[src/rtl/xyolo_seq.sv]
// xyolo_seq: run sequencer for the MAC datapath (operand strobes, accumulator/result/maxpool loads).
// Optional maxpool grouping is compiled in by defining XYOLO_SEQ_MAXPOOL_EN.
module xyolo_seq #(
  parameter int N_MACS   = 1,
  parameter int N_MACS_W = $clog2(N_MACS) + ($clog2(N_MACS) == 0),
  parameter int KER_W    = 12,
  parameter int LAT      = 5
) (
  input  logic                clk,
  input  logic                rst,
  input  logic                start,
  input  logic [KER_W-1:0]    cfg_ker_len,
  input  logic [15:0]         cfg_nwin,
  input  logic                cfg_maxpool,
  input  logic                cfg_bypass,
  output logic                busy,
  output logic                done,
  output logic                op_en,
  output logic                ld_acc,
  output logic                ld_res,
  output logic                ld_mp,
  output logic [N_MACS_W-1:0] ld_nmac,
  output logic                out_valid,
  output logic                dp_maxpool,
  output logic                dp_bypass
);

  typedef enum logic [1:0] {IDLE, FEED, DRAIN, DONE} state_t;

  // All delay-line taps except the output tap.
  localparam logic [LAT-1:0] DL_OTHERS = {LAT{1'b1}} >> 1;

  state_t              state_q, state_d;
  logic [KER_W-1:0]    ker_q, elem_q, elem_d;
  logic [15:0]         nwin_q, win_q, win_d;
  logic [N_MACS_W-1:0] nmac_q, nmac_d;
  logic [LAT-1:0]      dl_q, dl_d;
  logic                byp_mode_q;
  logic                byp_q, byp_d;
  logic                ov_q, ov_d;
  logic                mark;
  logic                launch;

  assign launch = (state_q == IDLE) && start;

  always_comb begin
    state_d = state_q;
    elem_d  = elem_q;
    win_d   = win_q;
    nmac_d  = nmac_q;
    mark    = 1'b0;
    byp_d   = 1'b0;
    op_en   = 1'b0;
    ld_acc  = 1'b0;
    ld_nmac = '0;
    case (state_q)
      IDLE: begin
        if (start) begin
          elem_d  = '0;
          win_d   = '0;
          nmac_d  = '0;
          state_d = (cfg_nwin == 16'd0) ? DONE : FEED;
        end
      end
      FEED: begin
        if (byp_mode_q) begin
          // One pixel per cycle; operands are only fetched when lane 0 is loaded.
          ld_nmac = nmac_q;
          op_en   = (nmac_q == '0);
          byp_d   = 1'b1;
          nmac_d  = (nmac_q == N_MACS_W'(N_MACS - 1)) ? '0 : nmac_q + N_MACS_W'(1);
          win_d   = win_q + 16'd1;
          if (win_q == nwin_q - 16'd1) state_d = DRAIN;
        end else begin
          op_en  = 1'b1;
          ld_acc = (elem_q == '0);
          if (elem_q == ker_q - KER_W'(1)) begin
            mark   = 1'b1;
            elem_d = '0;
            win_d  = win_q + 16'd1;
            if (win_q == nwin_q - 16'd1) state_d = DRAIN;
          end else begin
            elem_d = elem_q + KER_W'(1);
          end
        end
      end
      DRAIN:   if ((dl_q == '0) && !byp_q) state_d = DONE;
      default: state_d = IDLE;
    endcase
  end

  assign dl_d      = (dl_q << 1) | LAT'(mark);
  assign ld_res    = dl_q[LAT-1] | byp_q;
  assign busy      = (state_q != IDLE);
  assign done      = (state_q == DONE);
  assign out_valid = ov_q;
  assign dp_bypass = byp_mode_q;

  always_ff @(posedge clk or posedge rst) begin
    if (rst) begin
      state_q    <= IDLE;
      ker_q      <= '0;
      nwin_q     <= '0;
      byp_mode_q <= 1'b0;
      elem_q     <= '0;
      win_q      <= '0;
      nmac_q     <= '0;
      dl_q       <= '0;
      byp_q      <= 1'b0;
      ov_q       <= 1'b0;
    end else begin
      state_q <= state_d;
      elem_q  <= elem_d;
      win_q   <= win_d;
      nmac_q  <= nmac_d;
      dl_q    <= dl_d;
      byp_q   <= byp_d;
      ov_q    <= ov_d;
      if (launch) begin
        ker_q      <= (cfg_ker_len == '0) ? KER_W'(1) : cfg_ker_len;
        nwin_q     <= cfg_nwin;
        byp_mode_q <= cfg_bypass;
      end
    end
  end

`ifdef XYOLO_SEQ_MAXPOOL_EN
  logic       mp_q;
  logic [1:0] grp_q, grp_d;
  logic       last_res;

  // The final result of a run is the one leaving the pipe in DRAIN with nothing behind it.
  assign last_res = ld_res && (state_q == DRAIN) && ((dl_q & DL_OTHERS) == '0);
  assign grp_d    = launch ? 2'd0 : (ld_res ? grp_q + 2'd1 : grp_q);

  always_ff @(posedge clk or posedge rst) begin
    if (rst) begin
      mp_q  <= 1'b0;
      grp_q <= 2'd0;
    end else begin
      grp_q <= grp_d;
      if (launch) mp_q <= cfg_maxpool;
    end
  end

  assign ld_mp      = mp_q && ld_res && (grp_q != 2'd0);
  assign ov_d       = ld_res && (!mp_q || (grp_q == 2'd3) || last_res);
  assign dp_maxpool = mp_q;
`else
  logic unused_cfg_maxpool;
  logic unused_dl_others;
  assign unused_cfg_maxpool = cfg_maxpool;
  assign unused_dl_others   = |DL_OTHERS;
  assign ld_mp      = 1'b0;
  assign ov_d       = ld_res;
  assign dp_maxpool = 1'b0;
`endif

endmodule

[config.mk]
export PLATFORM = ihp-sg13g2
export DESIGN_NAME = xyolo_seq
export DESIGN_NICKNAME = d
export VERILOG_FILES = /design/src/rtl/xyolo_seq.sv
export SDC_FILE = /design/constraint.sdc
export NUM_CORES = 1
export LEC_CHECK = 0
export ABC_AREA = 1
export BUFFER_PORTS_ARGS = -buffer_cell sg13g2_buf_2
export CAP_MARGIN = 20
export CORE_MARGIN = 22
export CORE_UTILIZATION = 55
export CTS_CLUSTER_DIAMETER = 60
export DETAILED_ROUTE_END_ITERATION = 6
export PLACE_DENSITY = 0.77
export SYNTH_ARGS = -nofsm -noshare
export SYNTH_HDL_FRONTEND = slang
export SYNTH_SLANG_ARGS = --single-unit
[constraint.sdc]
create_clock -name clk -period 2.8 [get_ports clk]
set_clock_uncertainty 0.15 [all_clocks]
set_input_delay 0.14 -clock clk [delete_from_list [all_inputs] [get_ports clk]]
set_output_delay 0.14 -clock clk [all_outputs]
set_load 0.005 [all_outputs]
[ihp-sg13g2_excerpts/config.mk]
# Some lines of ihp-sg13g2/config.mk
# A value set with ?= is a default, which the design's own settings replace.
export DONT_USE_CELLS += \
sg13g2_lgcp_1 \
sg13g2_sighold \
sg13g2_slgcp_1 \
sg13g2_dfrbp_2
export CORE_MARGIN ?= 17.5
export PLACE_DENSITY ?= 0.65
export MIN_ROUTING_LAYER    ?= Metal2
export MAX_ROUTING_LAYER    ?= Metal5
[ihp-sg13g2_excerpts/tech.lef]
# Some lines of ihp-sg13g2/lef/sg13g2_tech.lef
LAYER Metal2
  TYPE ROUTING ;
  DIRECTION VERTICAL ;
  PITCH 0.48 ;
  WIDTH 0.20 ;
END Metal2
LAYER Metal3
  TYPE ROUTING ;
  DIRECTION HORIZONTAL ;
  PITCH 0.42 ;
  WIDTH 0.20 ;
END Metal3
LAYER Metal4
  TYPE ROUTING ;
  DIRECTION VERTICAL ;
  PITCH 0.48 ;
  WIDTH 0.20 ;
END Metal4
LAYER Metal5
  TYPE ROUTING ;
  DIRECTION HORIZONTAL ;
  PITCH 0.42 ;
  WIDTH 0.20 ;
END Metal5
# Some lines of ihp-sg13g2/lef/sg13g2_stdcell.lef
SITE CoreSite
  CLASS CORE ;
  SIZE 0.48 BY 3.78 ;
END CoreSite
[ihp-sg13g2_excerpts/setRC.tcl]
# Some lines of ihp-sg13g2/setRC.tcl
# Resistance in kohm and capacitance in pF, per um of wire. Final timing uses extracted values instead.
set_layer_rc -layer Metal2 -resistance 2.53519E-03 -capacitance 1.69121E-04
set_layer_rc -layer Metal3 -resistance 1.54329E-03 -capacitance 1.82832E-04
set_layer_rc -layer Metal4 -resistance 6.31424E-04 -capacitance 1.66454E-04
set_layer_rc -layer Metal5 -resistance 6.84051E-04 -capacitance 8.57431E-05
set_wire_rc -signal -resistance 2.07259E-03 -capacitance 1.73072E-04
set_wire_rc -clock -resistance 2.48603E-03 -capacitance 1.44812E-04
[ihp-sg13g2_excerpts/cells.lib]
/* An excerpt, not the whole library; the values are those that the flow read. It holds, for a
   selection of cell families, the type with the most instances after synthesis of run 1. It also
   covers part of the worst setup path after layout of run 1. Delay tables are given for some arcs
   of that path, cut to the rows and columns near its slews and loads. Where several tables fit an
   arc's edges, the slowest sets its delay; tables that set no delay on this path are left out.
   Everything else is left out. */
/* ihp-sg13g2/lib/sg13g2_stdcell_typ_1p20V_25C.lib */
library (sg13g2_stdcell_typ_1p20V_25C) {
  delay_model : table_lookup;
  capacitive_load_unit (1,pf);
  leakage_power_unit : "1pW";
  time_unit : "1ns";
  voltage_unit : "1V";
  nom_temperature : 25;
  nom_voltage : 1.2;
  operating_conditions (sg13g2_stdcell_typ_1p20V_25C) {
    process : 1;
    temperature : 25;
    voltage : 1.2;
  }
  lu_table_template (TIMING_DELAY_7x7ds1) {
    variable_1 : input_net_transition;
    variable_2 : total_output_net_capacitance;
  }
  cell (sg13g2_buf_1) {
    area : 7.2576;
    pin (X) {
      direction : "output";
      function : "A";
      timing () {
        related_pin : "A";
        timing_sense : positive_unate;
        timing_type : combinational;
        cell_rise (TIMING_DELAY_7x7ds1) {
          index_1 ("0.0186, 0.0966, 0.174");
          index_2 ("0.039, 0.0648, 0.108");
          values ( \
            "0.158891, 0.230819, 0.350969", \
            "0.192875, 0.26469, 0.385024", \
            "0.214343, 0.286279, 0.406452" \
          );
        }
      }
    }
    pin (A) {
      direction : "input";
      capacitance : 0.00226339;
      rise_capacitance : 0.00229273;
      fall_capacitance : 0.00223405;
    }
  }
  cell (sg13g2_dfrbpq_1) {
    area : 48.9888;
    cell_leakage_power : 510.516;
    pin (Q) {
      direction : "output";
      function : "IQ";
      timing () {
        related_pin : "CLK";
        timing_sense : non_unate;
        timing_type : rising_edge;
        cell_fall (TIMING_DELAY_7x7ds1) {
          index_1 ("0.0186, 0.0966, 0.174");
          index_2 ("0.001, 0.0234, 0.039");
          values ( \
            "0.154285, 0.209118, 0.243731", \
            "0.191894, 0.246853, 0.281603", \
            "0.217177, 0.272107, 0.306819" \
          );
        }
      }
    }
    pin (CLK) {
      direction : "input";
      capacitance : 0.00276968;
      rise_capacitance : 0.00296935;
      fall_capacitance : 0.00253673;
    }
    pin (D) {
      direction : "input";
      capacitance : 0.00141962;
      rise_capacitance : 0.00140953;
      fall_capacitance : 0.00142972;
    }
    pin (RESET_B) {
      direction : "input";
      capacitance : 0.00508666;
      rise_capacitance : 0.00509659;
      fall_capacitance : 0.00507838;
    }
    ff (IQ,IQN) {
      clear : "RESET_B'";
      clocked_on : "CLK";
      next_state : "D";
    }
  }
  cell (sg13g2_inv_1) {
    area : 5.4432;
    cell_leakage_power : 63.0032;
    pin (Y) {
      direction : "output";
      function : "!(A)";
    }
    pin (A) {
      direction : "input";
      capacitance : 0.00286745;
      rise_capacitance : 0.0029192;
      fall_capacitance : 0.00281571;
    }
  }
  cell (sg13g2_inv_2) {
    area : 7.2576;
    pin (Y) {
      direction : "output";
      function : "!(A)";
      timing () {
        related_pin : "A";
        timing_sense : negative_unate;
        timing_type : combinational;
        cell_rise (TIMING_DELAY_7x7ds1) {
          index_1 ("0.0966, 0.174");
          index_2 ("0.001, 0.0468");
          values ( \
            "0.0336635, 0.126716", \
            "0.0413265, 0.160105" \
          );
        }
      }
    }
    pin (A) {
      direction : "input";
      capacitance : 0.00567488;
      rise_capacitance : 0.0057764;
      fall_capacitance : 0.00557335;
    }
  }
  cell (sg13g2_nand2_1) {
    area : 7.2576;
    cell_leakage_power : 81.2456;
    pin (Y) {
      direction : "output";
      function : "!(A*B)";
    }
    pin (A) {
      direction : "input";
      capacitance : 0.00288593;
      rise_capacitance : 0.00292764;
      fall_capacitance : 0.00284422;
    }
    pin (B) {
      direction : "input";
      capacitance : 0.00297812;
      rise_capacitance : 0.00309603;
      fall_capacitance : 0.0028602;
    }
  }
  cell (sg13g2_nand3_1) {
    area : 9.072;
    pin (Y) {
      direction : "output";
      function : "!(A*B*C)";
      timing () {
        related_pin : "A";
        timing_sense : negative_unate;
        timing_type : combinational;
        cell_fall (TIMING_DELAY_7x7ds1) {
          index_1 ("0.0186, 0.0966, 0.174, 0.3294, 0.6408");
          index_2 ("0.001, 0.0234");
          values ( \
            "0.0439296, 0.180243", \
            "0.0694206, 0.217081", \
            "0.0856332, 0.252329", \
            "0.108146, 0.311207", \
            "0.140848, 0.401689" \
          );
        }
      }
    }
    pin (A) {
      direction : "input";
      capacitance : 0.00287977;
      rise_capacitance : 0.00291574;
      fall_capacitance : 0.0028438;
    }
    pin (B) {
      direction : "input";
      capacitance : 0.00300949;
      rise_capacitance : 0.00311491;
      fall_capacitance : 0.00290407;
    }
    pin (C) {
      direction : "input";
      capacitance : 0.00297917;
      rise_capacitance : 0.00310025;
      fall_capacitance : 0.00285809;
    }
  }
  cell (sg13g2_nor2_2) {
    area : 10.8864;
    pin (Y) {
      direction : "output";
      function : "!(A+B)";
      timing () {
        related_pin : "A";
        timing_sense : negative_unate;
        timing_type : combinational;
        cell_rise (TIMING_DELAY_7x7ds1) {
          index_1 ("0.0186, 0.0966");
          index_2 ("0.001, 0.0234");
          values ( \
            "0.0393946, 0.106203", \
            "0.0627281, 0.136898" \
          );
        }
      }
    }
    pin (A) {
      direction : "input";
      capacitance : 0.00580332;
      rise_capacitance : 0.0057576;
      fall_capacitance : 0.00584904;
    }
    pin (B) {
      direction : "input";
      capacitance : 0.00560432;
      rise_capacitance : 0.00575112;
      fall_capacitance : 0.00545751;
    }
  }
  cell (sg13g2_o21ai_1) {
    area : 9.072;
    cell_leakage_power : 126.64;
    pin (Y) {
      direction : "output";
      function : "!((A1+A2)*B1)";
      timing () {
        related_pin : "B1";
        timing_sense : negative_unate;
        timing_type : combinational;
        when : "(!A1 * A2)";
        cell_rise (TIMING_DELAY_7x7ds1) {
          index_1 ("0.0186, 0.0966, 0.174");
          index_2 ("0.001, 0.0234, 0.039");
          values ( \
            "0.0262113, 0.103863, 0.156151", \
            "0.049992, 0.147256, 0.200681", \
            "0.0625123, 0.18345, 0.241251" \
          );
        }
      }
    }
    pin (A1) {
      direction : "input";
      capacitance : 0.00337155;
      rise_capacitance : 0.00346418;
      fall_capacitance : 0.00327892;
    }
    pin (A2) {
      direction : "input";
      capacitance : 0.0033406;
      rise_capacitance : 0.00352754;
      fall_capacitance : 0.00315366;
    }
    pin (B1) {
      direction : "input";
      capacitance : 0.00320963;
      rise_capacitance : 0.00329962;
      fall_capacitance : 0.00311964;
    }
  }
  cell (sg13g2_xnor2_1) {
    area : 14.5152;
    cell_leakage_power : 194.767;
    pin (Y) {
      direction : "output";
      function : "!(A^B)";
    }
    pin (A) {
      direction : "input";
      capacitance : 0.00562179;
      rise_capacitance : 0.00565498;
      fall_capacitance : 0.0055886;
    }
    pin (B) {
      direction : "input";
      capacitance : 0.00508831;
      rise_capacitance : 0.00510961;
      fall_capacitance : 0.00506701;
    }
  }
}
* The excerpt's cells in the synthesized netlist of run 1
Cells by type:
- nand2_1 | number 91, total area 660.4 um2
- dfrbpq_1 | number 66, total area 3233.3 um2
- inv_1 | number 56, total area 304.8 um2
- o21ai_1 | number 52, total area 471.7 um2
- xnor2_1 | number 33, total area 479.0 um2
- nand3_1 | number 27, total area 244.9 um2
- buf_1 | number 10, total area 72.6 um2
- nor2_2 | number 9, total area 98.0 um2
- inv_2 | number 1, total area 7.3 um2
- other types (21) | number 120, total area 1237.4 um2
- total | number 465, total area 6809.4 um2

* Cell delays on the worst setup path of the routed design of run 1
With extracted wires. A load is pins plus wire; the timer also models wire resistance, so a delay can differ from the table's value at that load.
Launch: path kind register to register, launch clock arrival 0.3317 ns
Arcs:
- dfrbpq_1 | pins CLK to Q, transitions rise to fall, input wire delay 0.0000 ns, slew at the input 0.0356 ns, fanout 3, output load 0.0169 pF, cell delay 0.2014 ns, output arrival 0.5331 ns
- nor2_2 | pins A to Y, transitions fall to rise, input wire delay 0.0002 ns, slew at the input 0.0598 ns, fanout 3, output load 0.0132 pF, cell delay 0.0904 ns, output arrival 0.6236 ns
- nand3_1 | pins A to Y, transitions rise to fall, input wire delay 0.0001 ns, slew at the input 0.0741 ns, fanout 4, output load 0.0206 pF, cell delay 0.1884 ns, output arrival 0.8120 ns
- nor2_2 | pins B to Y, transitions fall to rise, input wire delay 0.0002 ns, slew at the input 0.1909 ns, fanout 2, output load 0.0078 pF, cell delay 0.0948 ns, output arrival 0.9070 ns
- nand3b_1 | pins B to Y, transitions rise to fall, input wire delay 0.0000 ns, slew at the input 0.0759 ns, fanout 3, output load 0.0163 pF, cell delay 0.1716 ns, output arrival 1.0787 ns
- inv_2 | pins A to Y, transitions fall to rise, input wire delay 0.0002 ns, slew at the input 0.1578 ns, fanout 3, output load 0.0125 pF, cell delay 0.0683 ns, output arrival 1.1472 ns
- nand4_1 | pins A to Y, transitions rise to fall, input wire delay 0.0001 ns, slew at the input 0.0541 ns, fanout 3, output load 0.0155 pF, cell delay 0.1869 ns, output arrival 1.3342 ns
- xnor2_1 | pins B to Y, transitions fall to rise, input wire delay 0.0002 ns, slew at the input 0.1999 ns, fanout 2, output load 0.0145 pF, cell delay 0.1956 ns, output arrival 1.5300 ns
- nor2_1 | pins B to Y, transitions rise to fall, input wire delay 0.0001 ns, slew at the input 0.1668 ns, fanout 1, output load 0.0037 pF, cell delay 0.0651 ns, output arrival 1.5952 ns
- nor3_1 | pins A to Y, transitions fall to rise, input wire delay 0.0000 ns, slew at the input 0.0446 ns, fanout 1, output load 0.0074 pF, cell delay 0.1420 ns, output arrival 1.7372 ns
- nand2_2 | pins B to Y, transitions rise to fall, input wire delay 0.0001 ns, slew at the input 0.1286 ns, fanout 3, output load 0.0191 pF, cell delay 0.1104 ns, output arrival 1.8477 ns
- nand2_2 | pins A to Y, transitions fall to rise, input wire delay 0.0003 ns, slew at the input 0.0769 ns, fanout 7, output load 0.0370 pF, cell delay 0.1002 ns, output arrival 1.9482 ns
- nand2_2 | pins A to Y, transitions rise to fall, input wire delay 0.0006 ns, slew at the input 0.0959 ns, fanout 2, output load 0.0113 pF, cell delay 0.0757 ns, output arrival 2.0244 ns
- nor2_2 | pins B to Y, transitions fall to rise, input wire delay 0.0001 ns, slew at the input 0.0562 ns, fanout 8, output load 0.0334 pF, cell delay 0.1451 ns, output arrival 2.1696 ns
- buf_1 | pins A to X, transitions rise to rise, input wire delay 0.0003 ns, slew at the input 0.1525 ns, fanout 8, output load 0.0419 pF, cell delay 0.2160 ns, output arrival 2.3859 ns
- nand3_1 | pins A to Y, transitions rise to fall, input wire delay 0.0007 ns, slew at the input 0.1762 ns, fanout 1, output load 0.0043 pF, cell delay 0.1106 ns, output arrival 2.4972 ns
- o21ai_1 | pins B1 to Y, transitions fall to rise, input wire delay 0.0000 ns, slew at the input 0.0841 ns, fanout 1, output load 0.0029 pF, cell delay 0.0540 ns, output arrival 2.5512 ns
End of the path: arrival time 2.5512 ns, required time 2.8509 ns, setup slack 0.2997 ns

==> metrics.md, run 1 <==
| Metric | Value |
|---|---|
| FF-to-FF setup slack | `0.30 ns` |
| Vias | `3,348` |
| CP max stage cell | `buf_1` |
| Max-cap violations | `0` |
| Final WL | `12.8 mm` |
| Setup WS pre-CTS | `0.325 ns` |
| Multiplexer area fraction after synthesis | `2.40%` |
| Port bufs | `38` |
| First-pass GRT wire length | `20.9 mm` |
| Mapped Cells | `465` |
| Max stage delay on crit path | `0.22 ns` |
| Aggregate global-route resource usage | `7.71%` |
| Failing checks | `max-fanout violations` |
| Antenna-violating nets left | `0` |
| Cell area power density | `451 mW/mm^2` |
| Seq/Total Area, Yosys | `47.5%` |
| Die extent in y | `155 um` |
| Number of buffers and inverters on the critical path | `2` |
| WL Metal3 | `4.81 mm` |
| Metal2 wire length | `7.30 mm` |
| Reg2Reg Launch Point | `ker_q[1]` |
| Post-Synthesis Mean Instance Area | `14.6 um^2` |
| Worst Hold End | `dl_q[3]` |
| Deepest clock path buffer count | `2` |
| CTS sink cnt | `66` |
| Postcts setup bufs | `0` |
| Final period util | `89.3%` |
| DRC | `0` |
| Register bit total from synthesis | `66` |
| Max-slew headroom | `89.3%` |
| Per-cell routed wire length | `22.1 um` |
| CP delay by family, top | `simple AND/OR/NAND/NOR gates` |
| Critical path class | `reg -> reg` |
| Post-DP HPWL | `9.28 mm` |
| Hold_ws | `0.0573 ns` |
| Die width | `155 um` |
| Tmin final | `2.50 ns` |
| Min setup slack post-route | `0.300 ns` |
| CTS Buf Count | `17` |
| Reg2reg end | `win_q[6]` |
| Num tapcells | `0` |
| Num rows | `29` |
| Synthesized area | `0.00681 mm^2` |
| Critical Path AT | `2.55 ns` |
| Share of layout cells above drive strength 1 | `13.0%` |
| Metal4 Wirelength | `580 um` |
| Critical Path End Type | `flop` |
| CTS tree | `done` |
| Accumulated negative setup slack | `0 ns` |
| Ant diodes | `0` |
| Ports | `43` |
| HP Start | `dl_q[2]` |
| Pleak | `0.300 uW` |
| Gpl congestion | `0.483` |
| XOR/XNOR Fraction of Synth Area | `7.46%` |
| Crit path cell chain | `nor2_2 > nand3_1 > nor2_2 > nand3b_1 > inv_2 > nand4_1 > xnor2_1 > nor2_1 > nor3_1 > nand2_2 > nand2_2 > nand2_2 > nor2_2 > buf_1 > nand3_1 > o21ai_1` |
| Hold Path Class | `reg -> reg` |
| Slew Limit Fails | `0` |
| Area Growth Syn to Fin | `20.0%` |
| Largest net degree at the start of global routing | `17` |
| Unrepaired setup endpoints after global routing | `no` |
| Vias in the first global route | `3,309` |
| Multi-input logic area | `0.00312 mm^2` |
| Initial Util | `56.0%` |
| Max-fanout violation count | `1` |
| Synth unique cells | `30` |
| Vias/cell | `5.80` |
| Peak supply drop | `6.76 mV` |
| Fin. Hold Viols | `0` |
| Final number of setup-violating endpoints | `0` |
| Area of the core | `0.0122 mm^2` |
| Status | `complete, but fails checks` |
| Worst Path Required | `2.85 ns` |
| CP startpoint | `ker_q[1]` |
| Max Freq | `400 MHz` |
| Drt first pass iters | `5` |
| Grt ovf | `0` |
| Filler cells | `597` |
| Register area | `0.00323 mm^2` |
| Simple-Gate Fraction of Synth Area | `25.8%` |
| Clock Latency Late Sink | `0.33 ns` |
| Startpoint class of the critical path | `flop` |
| Worst-path clk slew | `0.04 ns` |
| Worst hold path depth | `0` |
| Fin nets | `598` |
| Yosys warning total | `1` |
| H-tree levels | `4` |
| Root cell of the clock tree | `buf_4` |
| Iteration-0 DRC Markers | `182` |
| Worst Tran Pin Value | `0.269 ns` |
| Worst Path Max Fanout | `8` |
| Antenna violations before repair | `0` |
| Largest family of logic cells by synthesized area | `simple AND/OR/NAND/NOR gates` |
| DIE AREA | `0.0241 mm^2` |
| Reg2Reg Depth | `16` |
| Compound-cell area share of the yosys netlist | `10.2%` |
==> state kept, by name, summed over array words and instances, names as in the netlist <==
register / count
nwin_q: 16
win_q: 16
elem_q: 12
ker_q: 12
dl_q: 5
state_q: 2
byp_q: 1
dp_bypass: 1
out_valid: 1
==> cell families after synthesis <==
family	count (synthesis)
flip-flops	66
XOR/XNOR	35
buffers and inverters	71
multiplexers	9
other	1
AO/OA/AOI/OAI	75
AND/OR/NAND/NOR	208
==> stage by stage <==
stage	power [uW]	cell area [um^2]	utilization (%)	std cells
final	3690	8170	67.2	577
after global routing	3910	8170	67.2	577
after CTS	3690	8170	67.2	577
after detailed placement	2930	7210	59.3	516
after global placement	2880	7210	59.3	516
after floorplan	2690	6820	-	467
==> what timing repair did <==
| action | in CTS | in global routing |
|---|---|---|
| resized for setup | 0 | 0 |
| hold buffers | 30 | 0 |
| hold endpoints to repair | 31 | 0 |
==> area by class of cell <==
type / instances / share of cell area [%]
clock buffers: 17 / 4.80
clock inverters: 14 / 0.933
flip-flops and latches: 66 / 39.6
tie cells: 3 / 0.266
inverters: 57 / 3.82
repair buffers: 93 / 12.4
multi-input cells: 327 / 38.2
==> layer usage <==
metal / vias up / GRT usage, % / share of wire, %
Metal5: - / 0 / 0.49
Metal4: 5 / 0.595 / 4.5
Metal3: 91 / 10.8 / 38
Metal2: 1488 / 20.8 / 57
Metal1: 1764 / - / -
==> worst max-delay path by stage <==
stage | end | cells past startpoint | slack (ns)
2_1_floorplan | win_q[15] | 16 | 0.80
5_1_grt | win_q[15] | 16 | 0.06
6_report | win_q[6] | 16 | 0.30
3_3_place_gp | win_q[11] | 16 | 0.46
4_1_cts | win_q[6] | 16 | 0.32
3_5_place_dp | win_q[6] | 16 | 0.33
==> worst register-to-register path, stage delays in order (launching register included) <==
cell and delay (ns):
dfrbpq_1 0.20, nor2_2 0.09, nand3_1 0.19, nor2_2 0.09
nand3b_1 0.17, inv_2 0.07, nand4_1 0.19, xnor2_1 0.20
nor2_1 0.07, nor3_1 0.14, nand2_2 0.11, nand2_2 0.10
nand2_2 0.08, nor2_2 0.15, buf_1 0.22, nand3_1 0.11
o21ai_1 0.05
==> Yosys cell counts (all sizes together) <==
library cell	count	area, um^2
tielo	1	7.26
inv	57	312
and4	1	14.5
or2	1	9.07
nand3b	5	63.5
a21o	1	12.7
nor3	5	59.9
xor2	2	29.0
nor2	41	330
nor2b	4	36.3
nand4	4	43.5
mux2	9	163
a21oi	21	196
buf	14	138
dfrbpq	66	3230
nand2b	11	99.8
nand3	27	245
xnor2	33	479
nor4	10	109
nand2	98	737
o21ai	52	472
a22oi	1	10.8
and2	1	9.07
==> power breakdown <==
part | internal, uW | switching (uW) | total (uW)
sequential | 1710 | 158 | 1870
combinational | 458 | 630 | 1090
clock | 445 | 282 | 728
total | 2620 | 1070 | 3690
==> cell usage in the layout (no fill, tap or decap), types with 4 or more instances in the layout <==
cell type	Yosys	final
nand2_1	91	91
buf_2	2	38
inv_1	56	70
a21oi_1	20	20
o21ai_1	52	52
nand2_2	7	7
dlygate4sd3_1	0	30
nor4_1	10	10
buf_8	2	16
xnor2_1	33	33
mux2_1	9	9
buf_1	10	25
nor2_1	32	32
nand2b_1	11	11
nand3_1	27	27
dfrbpq_1	66	66
nor2b_1	4	4
nand3b_1	5	5
nor2_2	9	9
nand4_1	4	4
No activity file was read; power rests on OpenSTA's default activity.
==> inputs of run 2 (changes only) <==
Settings changed: ABC_AREA 1 to 0, PLACE_DENSITY 0.77 to 0.76.
==> run 2 against run 1 <==
  * The flow still finishes with violations (max-fanout violations)
  * Largest power group unchanged
  * Core utilization shrank 1.9 points
  * Combinational power is 61% lower
  * Critical path type unchanged
  * Largest cell class is now multi-input gates
  * Routed wire length up 11%
  * Global-route usage about the same
  * Critical endpoint is now win_q[14]
  * Die area increased by 5.6%
  * Synthesized cell count down 2.4%
  * Worst setup slack improved by 0.22 ns
  * Sequential power decreased by 18%
  * Clock power about the same
  * Maximum frequency up 9.9%
==> metrics.md, run 2 <==
| Metric | Value |
|---|---|
| Area contributors post-synth | `dfrbpq_1, mux2_1, o21ai_1, nor4_1, a21oi_1` |
| Critical Path End Type | `flop` |
| Iteration-0 DRC Markers | `266 (+46%)` |
| Vias in the first global route | `3,628 (+9.6%)` |
| Largest net degree at the start of global routing | `17 (unchanged)` |
| Peak supply drop | `3.53 mV (-48%)` |
| Yosys warning total | `1 (unchanged)` |
| Worst hold path depth | `0 (unchanged)` |
| Die extent in y | `160 um (+2.8%)` |
| Fin. Hold Viols | `0 (unchanged)` |
| Postcts setup bufs | `0 (unchanged)` |
| Area Growth Syn to Fin | `16.2%` |
| Antenna violations before repair | `0 (unchanged)` |
| Ant diodes | `0 (unchanged)` |
| Min setup slack post-route | `0.524 ns (+0.224 ns)` |
| Unrepaired setup endpoints after global routing | `no` |
| Final number of setup-violating endpoints | `0 (unchanged)` |
| Reg2Reg Depth | `10 (-6)` |
| Max Freq | `439 MHz (+9.9%)` |
| Area leader, netlist | `dfrbpq_1` |
| Mapped Cells | `454 (-2.4%)` |
| Worst Path Max Fanout | `8 (unchanged)` |
| Synth top area share | `44.0% (-3.5 points)` |
| Clock Latency Late Sink | `0.33 ns (about the same)` |
| Slew Limit Fails | `0 (unchanged)` |
| Count leader, synth | `dfrbpq_1` |
| Drt first pass iters | `4 (-1)` |
| CTS sink cnt | `66 (unchanged)` |
| Commonest non-fill, non-tap cell in the layout | `dfrbpq_1` |
| Hold Path Class | `reg -> reg` |
| Deepest clock path buffer count | `2 (unchanged)` |
| DRC | `0 (unchanged)` |
| Max-fanout violation count | `1 (unchanged)` |
| First-pass GRT wire length | `22.7 mm (+8.7%)` |
| Worst-path clk slew | `0.03 ns (about the same)` |
| Startpoint class of the critical path | `flop` |
| Vias | `3,590 (+7.2%)` |
| Share of layout cells above drive strength 1 | `11.6% (-1.4 points)` |
| Max-slew headroom | `80.6% (-8.6 points)` |
| DIE AREA | `0.0255 mm^2 (+5.6%)` |
| FF-to-FF setup slack | `0.52 ns (+0.22 ns)` |
| Final WL | `14.1 mm (+11%)` |
| Die width | `160 um (+2.8%)` |
| Port bufs | `38 (unchanged)` |
| Critical Path AT | `2.33 ns (-0.22 ns)` |
| Most frequent cells in the layout | `dfrbpq_1, o21ai_1, buf_2` |
| Final period util | `81.3% (-8.0 points)` |
| Crit-path most repeated cell | `buf_1` |
| Worst Path Required | `2.85 ns (about the same)` |
| H-tree levels | `4 (unchanged)` |
| Aggregate global-route resource usage | `7.67% (-0.039 points)` |
| Post-CTS sizing | `0 (unchanged)` |
| Post-DP HPWL | `10.4 mm (+12%)` |
| Register bit total from synthesis | `66 (unchanged)` |
| Largest registers | `nwin_q (16), win_q (16)` |
| Synthesized area | `0.00735 mm^2 (+7.9%)` |
| Critical path class | `reg -> reg` |
| Tmin final | `2.28 ns (-0.224 ns)` |
| Gpl congestion | `0.528 (+9.4%)` |
| CTS tree | `done` |
| Setup WS pre-CTS | `0.539 ns (+0.214 ns)` |
| Vias/cell | `6.49 (+12%)` |
| Max-cap violations | `0 (unchanged)` |
| Initial Util | `56.2% (+0.21 points)` |
| Area of the core | `0.0131 mm^2 (+7.5%)` |
| HP Start | `dl_q[1]` |
| Reg2reg end | `win_q[14]` |
| Crit path cell chain | `nor3_2 > nand4_1 > mux2_1 > or4_1 > a221oi_1 > buf_1 > nor2_2 > buf_1 > or3_1 > a21oi_1` |
| Antenna-violating nets left | `0 (unchanged)` |
| Number of buffers and inverters on the critical path | `2 (unchanged)` |
| CP delay by family, top | `simple AND/OR/NAND/NOR gates` |
| Status | `complete, but fails checks` |
| Num tapcells | `0 (unchanged)` |
| Root cell of the clock tree | `buf_4` |
| CP max stage cell | `a221oi_1` |
| Commonest cells in the netlist | `dfrbpq_1, o21ai_1, mux2_1, nand2_1, a21oi_1` |
| CTS Buf Count | `17 (unchanged)` |
| Top_reg_cell synth | `dfrbpq_1` |
| Grt ovf | `0 (unchanged)` |
| Cell area power density | `315 mW/mm^2 (-30%)` |
| Ports | `43 (unchanged)` |
| Post-Synthesis Mean Instance Area | `16.2 um^2 (+11%)` |
| Post-CTS Hold Buffers | `31 (+3.3%)` |
| Pleak | `0.341 uW (+14%)` |
| Worst Tran Pin Value | `0.485 ns (+0.216 ns)` |
| Num rows | `30 (+3.4%)` |
| Fin nets | `574 (-4.0%)` |
| Failing checks | `max-fanout violations` |
| Per-cell routed wire length | `25.6 um (+16%)` |
| Max stage delay on crit path | `0.32 ns (+0.10 ns)` |
| Seq/Total Area, Yosys | `44.0% (-3.5 points)` |
| Worst Hold End | `dl_q[2]` |
| Synth unique cells | `35 (+17%)` |
| Reg2Reg Launch Point | `ker_q[1]` |
| Accumulated negative setup slack | `0 ns (unchanged)` |
-- run 2: layout make-up --
class / count / area, um^2
tie cells: 3 / 21.8
clock inverters: 14 / 76.2
repair buffers: 105 / 1110
multi-input cells: 328 / 3590
inverters: 20 / 109
clock buffers: 17 / 392
flip-flops and latches: 66 / 3230
fillers: 615 / 4530
-- run 2: metal layers --
| layer | wire, um | track usage, % |
|---|---|---|
| Metal4 | 549 | 0 |
| Metal2 | 7080 | 18.9 |
| Metal5 | 23 | 0 |
| Metal3 | 6480 | 12.5 |
-- run 2: kinds of logic after synthesis --
logic type / Yosys count / synth area share, %
other: 1 / 0.0988
XOR/XNOR: 24 / 4.74
multiplexers: 33 / 8.22
flip-flops: 66 / 44.0
AND/OR/NAND/NOR: 191 / 25.7
AO/OA/AOI/OAI: 80 / 10.2
buffers and inverters: 59 / 7.01
-- run 2: per-stage QoR --
step	std cells	utilization [%]	power, uW	hold slack (ns)	area [um^2]
final	553	65.3	2690	0.0608	8540
after global routing	553	65.3	2800	0.0672	8540
after CTS	553	65.3	2690	0.0618	8540
after detailed placement	491	57.9	1940	0.0539	7560
after global placement	491	57.9	1910	0.0463	7560
after floorplan	456	-	1860	0.0428	7360
-- run 2: how the worst max path moves through the flow --
stage,startpoint,endpoint,slack [ns],cells past startpoint
after floorplan,ker_q[1],win_q[4],1.05,9
after global placement,ker_q[1],win_q[15],0.60,10
after detailed placement,ker_q[1],elem_q[7],0.54,10
after CTS,ker_q[1],win_q[14],0.52,10
after global routing,ker_q[1],win_q[14],0.35,10
final,ker_q[1],win_q[14],0.52,10
-- run 2: report_power, final --
group / switching, uW / internal, uW
Combinational: 205 / 219
Sequential: 106 / 1430
Clock: 281 / 445
Total: 592 / 2100
-- run 2: worst reg2reg max path: stages, from the launching register on --
cell	delay (ns)
dfrbpq_1	0.22
nor3_2	0.25
nand4_1	0.17
mux2_1	0.16
or4_1	0.20
a221oi_1	0.32
buf_1	0.18
nor2_2	0.09
buf_1	0.15
or3_1	0.17
a21oi_1	0.08
